### config.mk
export PLATFORM = asap7
export DESIGN_NAME = fib_sequencer_flat
export DESIGN_NICKNAME = d
export VERILOG_FILES = /design/src/rtl/fib_sequencer_if.sv /design/src/rtl/fib_sequencer.sv /design/src/flat_wrapper.sv
export SDC_FILE = /design/constraint.sdc
export NUM_CORES = 1
export LEC_CHECK = 0
export BUFFER_PORTS_ARGS = -buffer_cell BUFx4_ASAP7_75t_R
export CAP_MARGIN = 20
export CELL_PAD_IN_SITES_DETAIL_PLACEMENT = 1
export CELL_PAD_IN_SITES_GLOBAL_PLACEMENT = 1
export CORE_UTILIZATION = 30
export CORNER = TC
export DETAILED_ROUTE_END_ITERATION = 8
export GPL_TIMING_DRIVEN = 1
export HOLD_SLACK_MARGIN = 5.0
export PLACE_DENSITY = 0.71
export SLEW_MARGIN = 20
export SYNTH_ARGS = -nofsm -noshare
export SYNTH_HDL_FRONTEND = slang
export SYNTH_SLANG_ARGS = --single-unit
### constraint.sdc
# times in ps, capacitances in fF
create_clock -name clock -period 330 [get_ports clock]
set_input_delay 33 -clock clock [delete_from_list [all_inputs] [get_ports clock]]
set_output_delay 33 -clock clock [all_outputs]
set_load 0.5 [all_outputs]
### src/rtl/fib_sequencer_if.sv
// Control and output-stream bundle for fib_sequencer.
// The sequencer takes the slave side; the controller or sink takes the master side.
interface fib_sequencer_if #(
  parameter int unsigned WIDTH     = 16,
  parameter int unsigned MAX_TERMS = 64
);
  localparam int unsigned CW = $clog2(MAX_TERMS + 1);

  logic             start;
  logic             abort;
  logic [WIDTH-1:0] seed_a;
  logic [WIDTH-1:0] seed_b;
  logic [CW-1:0]    num_terms;
  logic [1:0]       mode;
  logic [WIDTH-1:0] out_data;
  logic [CW-1:0]    out_index;
  logic             out_valid;
  logic             out_ready;
  logic             busy;
  logic             done;
  logic             overflow;

  modport master (
    output start, abort, seed_a, seed_b, num_terms, mode, out_ready,
    input  out_data, out_index, out_valid, busy, done, overflow
  );

  modport slave (
    input  start, abort, seed_a, seed_b, num_terms, mode, out_ready,
    output out_data, out_index, out_valid, busy, done, overflow
  );
endinterface

### src/rtl/fib_sequencer.sv
// Fibonacci-type sequence source: t[0]=seed_b, t[1]=seed_a, t[k+2]=t[k]+t[k+1],
// streamed over valid/ready with wrap, saturate or stop-on-overflow policy.
module fib_sequencer #(
  parameter int unsigned WIDTH     = 16,
  parameter int unsigned MAX_TERMS = 64
) (
  input  logic           clock,
  input  logic           reset_n,
  fib_sequencer_if.slave bus
);
  localparam int unsigned CW = $clog2(MAX_TERMS + 1);
  localparam logic [1:0] MODE_SAT  = 2'd1;
  localparam logic [1:0] MODE_STOP = 2'd2;

  typedef enum logic [1:0] {S_IDLE, S_RUN, S_DONE} state_t;

  state_t           state_q, state_d;
  logic [WIDTH-1:0] a_q, a_d;
  logic             a_tag_q, a_tag_d;
  logic [CW-1:0]    num_q, num_d;
  logic [1:0]       mode_q, mode_d;
  logic [WIDTH-1:0] data_d;
  logic [CW-1:0]    index_d;
  logic             valid_d, busy_d, done_d, ovf_d;
  logic [WIDTH:0]   sum;
  logic [CW-1:0]    num_clamped;

  // Next term; bit WIDTH is the carry that gets tagged onto the a-register.
  assign sum = {1'b0, a_q} + {1'b0, bus.out_data};
  assign num_clamped = (bus.num_terms > CW'(MAX_TERMS)) ? CW'(MAX_TERMS) : bus.num_terms;

  always_comb begin
    state_d = state_q;
    a_d     = a_q;
    a_tag_d = a_tag_q;
    num_d   = num_q;
    mode_d  = mode_q;
    data_d  = bus.out_data;
    index_d = bus.out_index;
    ovf_d   = bus.overflow;
    valid_d = 1'b0;
    busy_d  = 1'b0;
    done_d  = 1'b0;

    case (state_q)
      S_IDLE: begin
        if (bus.start) begin
          num_d   = num_clamped;
          mode_d  = bus.mode;
          data_d  = bus.seed_b;
          a_d     = bus.seed_a;
          a_tag_d = 1'b0;
          index_d = '0;
          ovf_d   = 1'b0;
          state_d = (num_clamped == '0) ? S_DONE : S_RUN;
        end
      end
      S_RUN: begin
        // abort outranks an accept in the same cycle
        if (bus.abort) begin
          state_d = S_IDLE;
        end else if (bus.out_valid && bus.out_ready) begin
          if (bus.out_index == CW'(num_q - CW'(1))) begin
            state_d = S_DONE;
          end else if (mode_q == MODE_STOP && a_tag_q) begin
            state_d = S_DONE;
            ovf_d   = 1'b1;
          end else begin
            data_d  = a_q;
            index_d = CW'(bus.out_index + CW'(1));
            ovf_d   = bus.overflow | a_tag_q;
            a_tag_d = sum[WIDTH];
            a_d     = (sum[WIDTH] && mode_q == MODE_SAT) ? '1 : sum[WIDTH-1:0];
          end
        end
      end
      S_DONE:  state_d = S_IDLE;
      default: state_d = S_IDLE;
    endcase

    valid_d = (state_d == S_RUN);
    busy_d  = (state_d == S_RUN);
    done_d  = (state_d == S_DONE);
  end

  always_ff @(posedge clock) begin
    if (!reset_n) begin
      state_q       <= S_IDLE;
      a_q           <= '0;
      a_tag_q       <= 1'b0;
      num_q         <= '0;
      mode_q        <= '0;
      bus.out_data  <= '0;
      bus.out_index <= '0;
      bus.out_valid <= 1'b0;
      bus.busy      <= 1'b0;
      bus.done      <= 1'b0;
      bus.overflow  <= 1'b0;
    end else begin
      state_q       <= state_d;
      a_q           <= a_d;
      a_tag_q       <= a_tag_d;
      num_q         <= num_d;
      mode_q        <= mode_d;
      bus.out_data  <= data_d;
      bus.out_index <= index_d;
      bus.out_valid <= valid_d;
      bus.busy      <= busy_d;
      bus.done      <= done_d;
      bus.overflow  <= ovf_d;
    end
  end
endmodule

### src/flat_wrapper.sv
// flat-port wrapper written by rule: the top's interface ports become plain ports
module fib_sequencer_flat 
#(
  parameter int unsigned WIDTH     = 16,
  parameter int unsigned MAX_TERMS = 64
)
  (clock, reset_n, bus_start, bus_abort, bus_seed_a, bus_seed_b, bus_num_terms, bus_mode, bus_out_ready, bus_out_data, bus_out_index, bus_out_valid, bus_busy, bus_done, bus_overflow);
  fib_sequencer_if #(.WIDTH(WIDTH), .MAX_TERMS(MAX_TERMS)) bus_i ();
  input  logic clock;
  input  logic reset_n;
  input wire logic [$bits(bus_i.start)-1:0] bus_start;
  input wire logic [$bits(bus_i.abort)-1:0] bus_abort;
  input wire logic [$bits(bus_i.seed_a)-1:0] bus_seed_a;
  input wire logic [$bits(bus_i.seed_b)-1:0] bus_seed_b;
  input wire logic [$bits(bus_i.num_terms)-1:0] bus_num_terms;
  input wire logic [$bits(bus_i.mode)-1:0] bus_mode;
  input wire logic [$bits(bus_i.out_ready)-1:0] bus_out_ready;
  output wire logic [$bits(bus_i.out_data)-1:0] bus_out_data;
  output wire logic [$bits(bus_i.out_index)-1:0] bus_out_index;
  output wire logic [$bits(bus_i.out_valid)-1:0] bus_out_valid;
  output wire logic [$bits(bus_i.busy)-1:0] bus_busy;
  output wire logic [$bits(bus_i.done)-1:0] bus_done;
  output wire logic [$bits(bus_i.overflow)-1:0] bus_overflow;
  assign bus_i.start = bus_start;
  assign bus_i.abort = bus_abort;
  assign bus_i.seed_a = bus_seed_a;
  assign bus_i.seed_b = bus_seed_b;
  assign bus_i.num_terms = bus_num_terms;
  assign bus_i.mode = bus_mode;
  assign bus_i.out_ready = bus_out_ready;
  assign bus_out_data = bus_i.out_data;
  assign bus_out_index = bus_i.out_index;
  assign bus_out_valid = bus_i.out_valid;
  assign bus_busy = bus_i.busy;
  assign bus_done = bus_i.done;
  assign bus_overflow = bus_i.overflow;
  fib_sequencer #(.WIDTH(WIDTH), .MAX_TERMS(MAX_TERMS)) u_core (.clock(clock), .reset_n(reset_n), .bus(bus_i));
endmodule
* Word level (Yosys, flattened, before mapping)
Cells that the tools add are included.
** Word-level totals
- Flip-flop bits (word level) :: 54
- Output and inout bits :: 27
** Cells by class
- $add $sub $neg :: 3
- $lt $le $gt $ge :: 1
- Equality and inequality tests :: 11
- Muxes and demuxes :: 38
- Bitwise logic cells :: 1
- Reductions and logical operators :: 9
** Operators with widths (number)
- 16-bit 2-to-1 mux :: 11
- 16-bit one-hot mux with 2 select lines :: 2
- 7-bit 2-to-1 mux :: 6
- 16-bit by 16-bit adder with 17-bit output :: 1
- 7-bit one-hot mux with 2 select lines :: 1
- 2-bit 2-to-1 mux :: 6
- 1-bit 2-to-1 mux :: 9
- 2-bit inequality test (second input constant) :: 4
- 7-bit by 1-bit adder with 7-bit output (second input constant) :: 1
- 7-bit == test :: 1
- 7-bit greater-than comparator (second input constant) :: 1
- 7-bit logical NOT :: 1
- 7-bit by 1-bit subtractor with 7-bit output (second input constant) :: 1
- 2-bit by 1-bit == test with 1-bit output (second input constant) :: 3
- 6-bit AND reduction :: 1
- 5-bit AND reduction :: 1
- 2-bit == test (second input constant) :: 2
- 1-bit one-hot mux with 2 select lines :: 2
- 2-bit one-hot mux with 2 select lines :: 1
- 1-bit logical AND :: 3
- 2-bit logical NOT :: 1
- 2-bit by 1-bit inequality test with 1-bit output (second input constant) :: 1
- 2-bit AND reduction :: 1
- 2-bit nonzero test :: 1
- 1-bit OR :: 1

* Logic depth before layout (Yosys ltp)
Gate-level depths: netlist (run 1).
- Depth after elaboration :: 8
- Gate-level depth with buffers :: 11
- Gate-level depth less buffers :: 9

* Least setup slack after synthesis (run 1)
OpenSTA, ideal clock, no wires.
- Path kind :: register to register
- Start :: register, netlist name u_core.bus.out_data[0]
- End :: register u_core.a_q[11]
- Setup time :: 20.3 ps
- Arrival time :: 344.0 ps
- Required time :: 309.7 ps
- Path slack :: -34.3 ps
- Cell stages (with the launch flop) :: 12
- Path through :: DFFHQNx1 -> OR2x2 -> BUFx2 -> FAx1 -> OA211x2 -> OAI21x1 -> AO21x2 -> NAND3x2 -> OR2x2 -> BUFx6f -> OR2x2 -> AO32x2
** On the way
- Cells in the longest elaborated chain, start to end :: 8
** RTL lines
- 16-bit by 16-bit adder with 17-bit output * :: line fib_sequencer.sv:29 : assign sum = {1'b0, a_q} + {1'b0, bus.out_data};
- 1-bit logical AND :: line fib_sequencer.sv:73 : a_d = (sum[WIDTH] && mode_q == MODE_SAT) ? '1 : sum[WIDTH-1:0];
- 16-bit 2-to-1 mux * :: line fib_sequencer.sv:73
- 16-bit 2-to-1 mux * :: line fib_sequencer.sv:65 : end else if (mode_q == MODE_STOP && a_tag_q) begin
- 16-bit 2-to-1 mux * :: line fib_sequencer.sv:63 : if (bus.out_index == CW'(num_q - CW'(1))) begin
- 16-bit 2-to-1 mux * :: line fib_sequencer.sv:62 : end else if (bus.out_valid && bus.out_ready) begin
- 16-bit 2-to-1 mux * :: line fib_sequencer.sv:60 : if (bus.abort) begin
- 16-bit one-hot mux with 2 select lines * :: line fib_sequencer.sv:45 : case (state_q)
- end signal: assignment :: line fib_sequencer.sv:89 : a_q <= '0;
- end signal: assignment :: line fib_sequencer.sv:101 : a_q <= a_d;
- end: declaration :: line fib_sequencer.sv:18 : logic [WIDTH-1:0] a_q, a_d;
Every way passes the cells marked *; elsewhere a longest branch is shown, timed or not. The select of a mux whose other input is x is not followed.
A chain may end at the register's enable or synchronous reset.

* Final worst setup path (run 1)
- Start :: register u_core.num_q[3]
- End :: register u_core.a_q[9]
** On the way
- Cells in the longest elaborated chain, start to end :: 4
** RTL lines
- start: declaration :: line fib_sequencer.sv:20 : logic [CW-1:0] num_q, num_d;
- start signal: assignment :: line fib_sequencer.sv:103 : num_q <= num_d;
- 7-bit by 1-bit subtractor with 7-bit output :: line fib_sequencer.sv:63
- 7-bit == test :: line fib_sequencer.sv:63
- 2-bit inequality test (no line)
- 6-bit AND reduction (no line)
Every way passes these cells.

==> results of run 1 <==
==> worst min path at each step <==
| stage | startpoint | endpoint | cells after the start |
|---|---|---|---|
| after global routing | bus_num_terms[0] | u_core.num_q[0] | 3 |
| final | bus_num_terms[0] | u_core.num_q[0] | 3 |
| after floorplan | bus_seed_a[0] | u_core.a_q[0] | 2 |
| after global placement | u_core.bus.overflow | u_core.bus.overflow | 1 |
| after CTS | bus_seed_a[0] | u_core.a_q[0] | 3 |
| after detailed placement | u_core.bus.overflow | u_core.bus.overflow | 1 |
==> worst max-delay path, cell delays in order, from the launching register on <==
cell      delay [ps]
DFFHQNx1          77
XOR2x2            43
AND5x1            41
AO221x1           27
AO31x2            29
OAI21x1           16
BUFx6f            33
OA211x2           42
AO32x2            36
==> power breakdown <==
group	total [mW]	internal, mW	leakage (nW)	switching [mW]
combinational	0.225	0.129	63.2	0.0955
sequential	0.215	0.203	11.7	0.0119
clock	0.107	0.0341	0.995	0.0725
total	0.546	0.366	75.9	0.180
==> metal layers <==
metal	global-route usage [%]	routed length, um	up-vias
M1	-	-	1861
M2	15.2	546	2587
M4	1.93	95	46
M5	1.64	43	0
M3	16.5	775	223
M6	0	0	0
M7	0	0	-
==> timing repair <==
item,in CTS,in global routing
pin swaps,19,7
hold buffers,2,1
setup endpoints to repair,36,40
hold endpoints to repair,2,1
setup buffers,14,3
gates cloned,1,0
gates resized for setup,4,11
==> synthesized netlist by cell type, drive strengths merged <==
| cell type | instances | area, sq um |
|---|---|---|
| NAND2 | 30 | 2.62 |
| AO32 | 3 | 0.394 |
| XNOR2 | 21 | 3.47 |
| OA211 | 34 | 3.97 |
| OA22 | 1 | 0.146 |
| AO221 | 2 | 0.292 |
| OA21 | 43 | 4.39 |
| OR5 | 2 | 0.233 |
| MAJ | 12 | 1.57 |
| AND2 | 15 | 1.31 |
| AND5 | 5 | 0.758 |
| AO31 | 2 | 0.467 |
| AO21 | 12 | 1.06 |
| NAND3 | 1 | 0.292 |
| FA | 1 | 0.204 |
| AND3 | 19 | 1.66 |
| AND4 | 7 | 0.714 |
| OR3 | 15 | 1.31 |
| AO22 | 3 | 0.394 |
| INV | 45 | 1.98 |
| AOI211 | 15 | 2.62 |
| XOR2 | 17 | 2.73 |
| OA31 | 3 | 0.656 |
| OAI22 | 1 | 0.146 |
| AOI21 | 3 | 0.350 |
| AOI221 | 1 | 0.204 |
| OR2 | 14 | 1.22 |
| OR4 | 6 | 0.612 |
| OAI21 | 4 | 0.467 |
| NOR3 | 1 | 0.160 |
| OA222 | 2 | 0.350 |
| NOR2 | 26 | 2.27 |
| DFFHQN | 52 | 15.2 |
| BUF | 28 | 2.41 |
==> kinds of logic (layout without fill, tap and decap cells) <==
| group | after synthesis | in the layout |
|---|---|---|
| and+or+nand+nor | 141 | 141 |
| xor gates and xnor gates | 38 | 38 |
| buffers and inverters | 73 | 228 |
| AOI/OAI and AO/OA | 129 | 129 |
| DFF | 52 | 52 |
| adders and majority gates | 13 | 13 |
==> registers in the layout, summed over array words and instances, names as in the netlist <==
signal and cells:
u_core.bus.out_index 7, u_core.a_q 16, u_core.bus.out_data 16, u_core.mode_q 2, u_core.num_q 7, u_core.a_tag_q 1, u_core.state_q 1, u_core.bus.done 1
u_core.bus.overflow 1
==> through the flow <==
step                      setup TNS, ps  hold WS [ps]  total power [mW]  instances  area [sq um]
after floorplan                    -303          49.3             0.370        446          56.8
after global placement             -338          62.8             0.435        672          72.0
after detailed placement           -459          61.6             0.437        672          72.0
after CTS                          -383          7.41             0.545        697          74.6
after global routing               -916          5.53             0.563        701          75.5
final                              -572          6.85             0.546        701          75.5
==> cell type report <==
type	count	area, sq um
inverters	45	1.98
fillers	1158	109
clock inverters	3	0.525
well taps	100	2.92
clock buffers	5	0.510
flip-flops and latches	52	15.2
multi-input cells	321	37.3
repair buffers	175	17.1
==> impl_metrics.toml, run 1 <==
[cells_and_area]
antenna-diode-count = 0
final_cell_mix = "BUFx3, BUFx4, DFFHQNx1, INVx1, OA21x2"
final_common_cell = "BUFx3"
synthToLayoutAreaGrowth_pct = 33.3
drive_gt1_share_pct = 58.1
fin_util_pct = 40.9
nNetsFinal = 647

[floorplan]
initial_core_util_pct = 30.7
die_w_um = 15.7
coreArea_sq_um = 184
die-area_sq_um = 248
die_y_um = 15.7
placementRows = 50
io_pins = 73

[placement]
dpl_worst_slack_ps = -29.8
port_buffers = 72
gp_congestion = 0.551
dpl.hpwl_mm = 1.11

[hold_path]
hold_path_class = "in -> reg"

[logic_synthesis]
ys_ff_latch = 52
yosys.area_share.simple_pct = 23.3
ys_seq_area_share_pct = 26.8
synth_compound_gate_area_share_pct = 28.1
synth_comb_area_leader = "compound AO/OA/AOI/OAI gates"
syn_inst = 446
synthDistinctLibCells = 40
synth-xor-area-share_pct = 10.9
synthAdderAreaFrac_pct = 3.14
syn_nets = 493
avgSynthCellArea_sq_um = 0.127
netlist_area_sq_um = 56.6
yosys_warnings = 1

[global_route]
grt_max_degree = 44
grt_pass1_vias = 4838
track_usage_pct = 7.34
grt_overflow = 0
grt_pass1_wl_mm = 2.32

[sta]
skew_ps = 8.02
hold_viol = 0
finalSetupViolCount = 39
max_freq_ghz = 2.83
drv_slew = 0
fin_crit_sh_pct = 107
worst_slew_pin_slew_ps = 200
rsz0062_at_grt = "true"
fin_crit_ps = 353
slew_headroom_pct = 37.6
worst_slack_ps = -23.2

[detailed_routing]
firstDrtPassIters = 3
vias = 4717
vias_per_cell = 6.73
wl_per_cell_um = 2.08
routed_wl_mm = 1.46
drc = 0
initialDrtViolationCount = 91
ant_nets = 0

[worst_setup_path]
endpoint_kind = "register"
startpoint = "u_core.num_q[3]"
crit_type = "reg -> reg"
reg2reg_to = "u_core.a_q[9]"
r2r_cells = 8
critPathLaunchType = "register"
cp.required_ps = 391
cp_max_fo = 20
reg2reg_from = "u_core.num_q[3]"
rrSetupSlack_ps = -23
crit_end = "u_core.a_q[9]"
critical_path_arrival_ps = 414

[clock_tree]
cts.sinks = 52
clk_latency_ps = 66
cts_tree = "built"
clock-root-buffer = "BUFx4"
path_clk_slew_ps = 39
cts_made_buffers = 5
cts.path.max_buffers = 2
h-tree-depth = 2

[status]
run_status = "finished with violations"
violations = "setup timing"

[pwr]
irDropWorstVdd_mv = 2.24
power_density_nw_per_um2 = 7230
leakage_nw = 75.9

[flow_run]
maxCapViolations = 0
Power figures use the tool's default switching activity.
==> run 2: changes to the inputs <==
- TNS_END_PERCENT: default -> 20
==> run 2 against run 1 <==
  * The run still ends with setup timing unresolved
  * Power up 8.4%
  * Design area shrank 2.0%
  * Sequential power about the same
  * Non-clock buffer count fell by 17
  * Highest routed layer unchanged
  * Largest cell class unchanged
  * Register-to-register slack hardly changed
  * Global-route usage is 0.19 points lower
==> impl_metrics.toml, run 2 (synthesis results as in run 1) <==
[pwr]
leakage_nw = 73.1
power_density_nw_per_um2 = 8000
irDropWorstVdd_mv = 2.83

[detailed_routing]
firstDrtPassIters = 3
vias = 4541
routed_wl_mm = 1.44
initialDrtViolationCount = 42
ant_nets = 0
drc = 0
vias_per_cell = 6.64
wl_per_cell_um = 2.10

[worst_setup_path]
reg2reg_to = "u_core.a_q[0]"
r2r_cells = 10
max_stage_delay_ps = 67
crit_path_top_delay_cell = "DFFHQNx1"
crit_family = "compound AO/OA/AOI/OAI gates"
critical_path_arrival_ps = 400
crit_chain = "OR2x2 > FAx1 > OA211x2 > OAI21x1 > AO21x2 > NAND3x2 > OR2x2 > BUFx3 > OAI22x1 > AOI221x1"
crit_type = "reg -> reg"
path_buf_inv = 1
cpMostUsedCell = "OR2x2"
cp_max_fo = 8
critPathLaunchType = "register"
cp.required_ps = 377
rrSetupSlack_ps = -22
endpoint_kind = "register"
reg2reg_from = "u_core.a_q[0]"

[flow_run]
maxCapViolations = 0

[placement]
placedCellCount = 671
port_buffers = 72
dpl_cell_area_sq_um = 72.0
gp_congestion = 0.577
dpl.hpwl_mm = 1.11
dpl_worst_slack_ps = -22.0

[hold_path]
hold_path_depth = 3
hold_path_end = "u_core.num_q[1]"
hold_path_class = "in -> reg"
worstHoldStart = "bus_num_terms[1]"

[cells_and_area]
fin_util_pct = 40.1
drive_gt1_share_pct = 56.7
synthToLayoutAreaGrowth_pct = 30.6
final_cell_mix = "BUFx4, BUFx3, DFFHQNx1, INVx1, OA21x2"
fin_cells = 684
design_area_sq_um = 73.9
top_regs = "u_core.a_q: 16 flops, u_core.bus.out_data: 16 flops"
fillers = 1175
nNetsFinal = 630
antenna-diode-count = 0

[floorplan]
coreArea_sq_um = 184
die_y_um = 15.7
io_pins = 73
placementRows = 50
die_w_um = 15.7
die-area_sq_um = 248
initial_core_util_pct = 30.7

[clock_tree]
cts_made_buffers = 5
clock-root-buffer = "BUFx4"
cts_tree = "built"
cts.path.max_buffers = 2
h-tree-depth = 2
cts.sinks = 52
clk_latency_ps = 63
path_clk_slew_ps = 34

[status]
run_status = "finished with violations"
violations = "setup timing"

[sta]
rsz0062_at_grt = "true"
finalSetupViolCount = 36
holdWs_ps = 9.87
fin_crit_sh_pct = 107
skew_ps = 5.88
max_freq_ghz = 2.84
slew_headroom_pct = 38.9
hold_viol = 0
worst_slack_ps = -22.3
drv_slew = 0
worst_slew_pin_slew_ps = 195
fin_crit_ps = 352

[global_route]
grt_pass1_wl_mm = 2.28
grt_overflow = 0
track_usage_pct = 7.15
grt_max_degree = 44
grt_pass1_vias = 4752
run 2: stage by stage:
| stage | TNS (ps) | power [mW] |
|---|---|---|
| after floorplan | -380 | 0.369 |
| after global placement | -189 | 0.436 |
| after detailed placement | -367 | 0.438 |
| after CTS | -525 | 0.594 |
| after global routing | -930 | 0.608 |
| final | -569 | 0.591 |
run 2: final cells by class:
cell class | instances | area (sq um) | area share [%]
Clock buffer | 7 | 1.39 | 1.87
Clock inverter | 1 | 0.102 | 0.138
Multi-Input combinational cell | 321 | 37.1 | 50.2
Tap cell | 100 | 2.92 | 3.94
Inverter | 45 | 1.98 | 2.68
Timing Repair Buffer | 158 | 15.3 | 20.6
Sequential cell | 52 | 15.2 | 20.5
run 2: repair_timing:
| action | in CTS | in global routing |
|---|---|---|
| setup buffers | 2 | 1 |
| gates resized for setup | 1 | 0 |
| pin swaps | 9 | 3 |
| cloned | 0 | 0 |
| endpoints found under the setup margin | 37 | 39 |
| hold endpoints to repair | 1 | 1 |
| hold buffers | 1 | 1 |
run 2: worst max-delay path by stage:
stage / end / startpoint / cells past startpoint / slack, ps
2_1_floorplan: u_core.a_q[15] / u_core.a_q[1] / 8 / -28
3_3_place_gp: u_core.bus.out_index[5] / u_core.num_q[3] / 10 / -15
3_5_place_dp: u_core.bus.out_index[5] / u_core.num_q[3] / 10 / -22
4_1_cts: u_core.a_q[11] / u_core.num_q[3] / 8 / -21
5_1_grt: u_core.a_q[0] / u_core.bus.out_data[0] / 10 / -32
6_report: u_core.a_q[0] / u_core.a_q[0] / 10 / -22
run 2: where the power goes:
group / switching, mW / leakage (nW) / total [mW] / internal [mW]
logic: 0.0930 / 59.3 / 0.217 / 0.124
registers: 0.0119 / 11.7 / 0.215 / 0.203
clock network: 0.0703 / 2.16 / 0.160 / 0.0897
total: 0.175 / 73.1 / 0.591 / 0.416
run 2: per-layer routing:
| layer | global-route usage, % | vias up | wire, um |
|---|---|---|---|
| M6 | 0 | 0 | 0 |
| M5 | 1.92 | 0 | 56 |
| M2 | 14.3 | 2475 | 531 |
| M4 | 1.87 | 53 | 90 |
| M1 | - | 1828 | - |
| M7 | 0 | - | 0 |
| M3 | 16.3 | 185 | 756 |
run 2: worst register-to-register path, stage delays in order, from the launching register on:
cell and delay [ps]:
DFFHQNx1 67, OR2x2 35, FAx1 38, OA211x2 44, OAI21x1 14, AO21x2 32
NAND3x2 15, OR2x2 34, BUFx3 26, OAI22x1 13, AOI221x1 21
==> run 3: changes to the inputs <==
- PLACE_DENSITY: 0.71 -> 0.68
- TNS_END_PERCENT: 20 -> default
- clock period: 330 -> 440 ps (I/O delays scaled with it)
==> run 3 against run 2 <==
  * The run now ends clean
  * Largest power group is now registers
  * Largest cell class unchanged
  * Power down 33%
  * Design area down 11%
  * Non-clock buffer count down 83
==> impl_metrics.toml, run 3 (synthesis results as in run 1) <==
[detailed_routing]
routed_wl_mm = 1.34
wl_m3_um = 677
vias_per_cell = 7.00
dr_wl_m4_um = 78
ant_nets = 0
drc = 0
wl_m2_um = 541
firstDrtPassIters = 3
wl_per_cell_um = 2.23
initialDrtViolationCount = 52
vias = 4210

[global_route]
grt_pass1_vias = 4311
grt_overflow = 0
grt_max_degree = 44
grt_pass1_wl_mm = 2.14
track_usage_pct = 6.68

[placement]
gp_congestion = 0.512
port_buffers = 72
dpl.hpwl_um = 997

[pwr]
power_density_nw_per_um2 = 5980
p_seq_share_pct = 43.0
pwr-share-clk_pct = 24.6
p_int_mw = 0.270
p_total_mw = 0.394
p_comb_share_pct = 32.4
leakage_nw = 58.9
swShare_pct = 31.5
irDropWorstVdd_mv = 1.79
p_sw_mw = 0.124

[worst_setup_path]
crit_type = "reg -> reg"
cp_max_fo = 43
critical_path_arrival_ps = 438
cp.required_ps = 485
endpoint_kind = "register"
critPathLaunchType = "register"

[clock_tree]
h-tree-depth = 2
ctsHoldBuffers = 0
cts.path.max_buffers = 2
clock-root-buffer = "BUFx4"
path_clk_slew_ps = 33
clk_latency_ps = 62
cts_resized = 0
cts_tree = "built"
cts_setup_buffers = 0
cts.sinks = 52
cts_made_buffers = 5

[cells_and_area]
antenna-diode-count = 0
final_common_cell = "BUFx4"
final_cell_mix = "BUFx4, DFFHQNx1, INVx1, OA21x2, OA211x2"
fillers = 1057
nNetsFinal = 547
drive_gt1_share_pct = 49.3
synthToLayoutAreaGrowth_pct = 16.5
fin_util_pct = 35.7
top_regs = "u_core.a_q: 16 flops, u_core.bus.out_data: 16 flops"

[floorplan]
io_pins = 73
die_y_um = 15.7
coreArea_sq_um = 184
die-area_sq_um = 248
initial_core_util_pct = 30.7
placementRows = 50
die_w_um = 15.7

[sta]
fin_crit_ps = 393
max_freq_ghz = 2.55
fin_tns_setup_ps = 0
fin_crit_sh_pct = 89.3
hold_viol = 0
worst_slew_pin_slew_ps = 192
skew_ps = 5.21
rsz0062_at_grt = "false"
drv_slew = 0
finalSetupViolCount = 0
slew_headroom_pct = 39.8

[status]
run_status = "finished clean"

[hold_path]
hold_path_class = "in -> reg"

[flow_run]
maxCapViolations = 0
==> run 3: path summary, 6_finish.rpt <==
check / end / from / slack (ps) / cells after the start
setup / recovery: u_core.bus.out_data[0] / u_core.num_q[1] / 47 / 8
hold / removal: u_core.mode_q[0] / bus_mode[0] / 17 / 2
setup reg to reg: u_core.bus.out_data[0] / u_core.num_q[1] / 47 / 8
hold reg to reg: u_core.bus.overflow / u_core.bus.overflow / 60 / 1
==> run 3: area by class of cell <==
type / instances / area (sq um) / share of cell area [%]
Clock inverter: 2 / 0.190 / 0.287
Multi-Input combinational cell: 321 / 37.1 / 56.2
Sequential cell: 52 / 15.2 / 23.0
Timing Repair Buffer: 75 / 7.67 / 11.6
Clock buffer: 6 / 0.948 / 1.44
Inverter: 45 / 1.98 / 3.01
Tap cell: 100 / 2.92 / 4.42
==> run 3: routing by layer <==
metal	vias up	part of all wire (%)	global-route usage [%]
M7	-	0	0
M6	0	0	0
M5	0	3.3	1.59
M4	49	5.8	1.84
M3	152	51	14.2
M2	2349	40	14.6
M1	1660	-	-
==> run 3: power by group through the flow <==
| stage | Sequential (mW) | Combinational, mW | Clock [mW] |
|---|---|---|---|
| 5_1_grt | 0.171 | 0.134 | 0.102 |
| 4_1_cts | 0.170 | 0.128 | 0.0990 |
| 6_report | 0.169 | 0.128 | 0.0972 |
| 2_1_floorplan | 0.171 | 0.106 | 0 |
| 3_3_place_gp | 0.175 | 0.127 | 0 |
| 3_5_place_dp | 0.176 | 0.128 | 0 |
==> run 3: critical path, stage by stage, from the launching register on <==
cell and delay [ps]:
DFFHQNx1 80, AND5x2 52, AND3x1 27, OA222x2 36, AO31x2 31, OAI21x1 14
BUFx6f 31, OA211x2 63, AOI211x1 16
==> run 3: per-stage QoR <==
stage               hold slack [ps]  area, sq um  cells  setup WS [ps]
floorplan                      57.1         56.6    446           75.7
finish                         17.5         65.9    601           47.3
global route                   12.5         65.9    601           38.8
detailed placement             60.5         64.8    593           57.3
global placement               61.5         64.8    593           62.4
CTS                            15.6         65.9    601           50.7
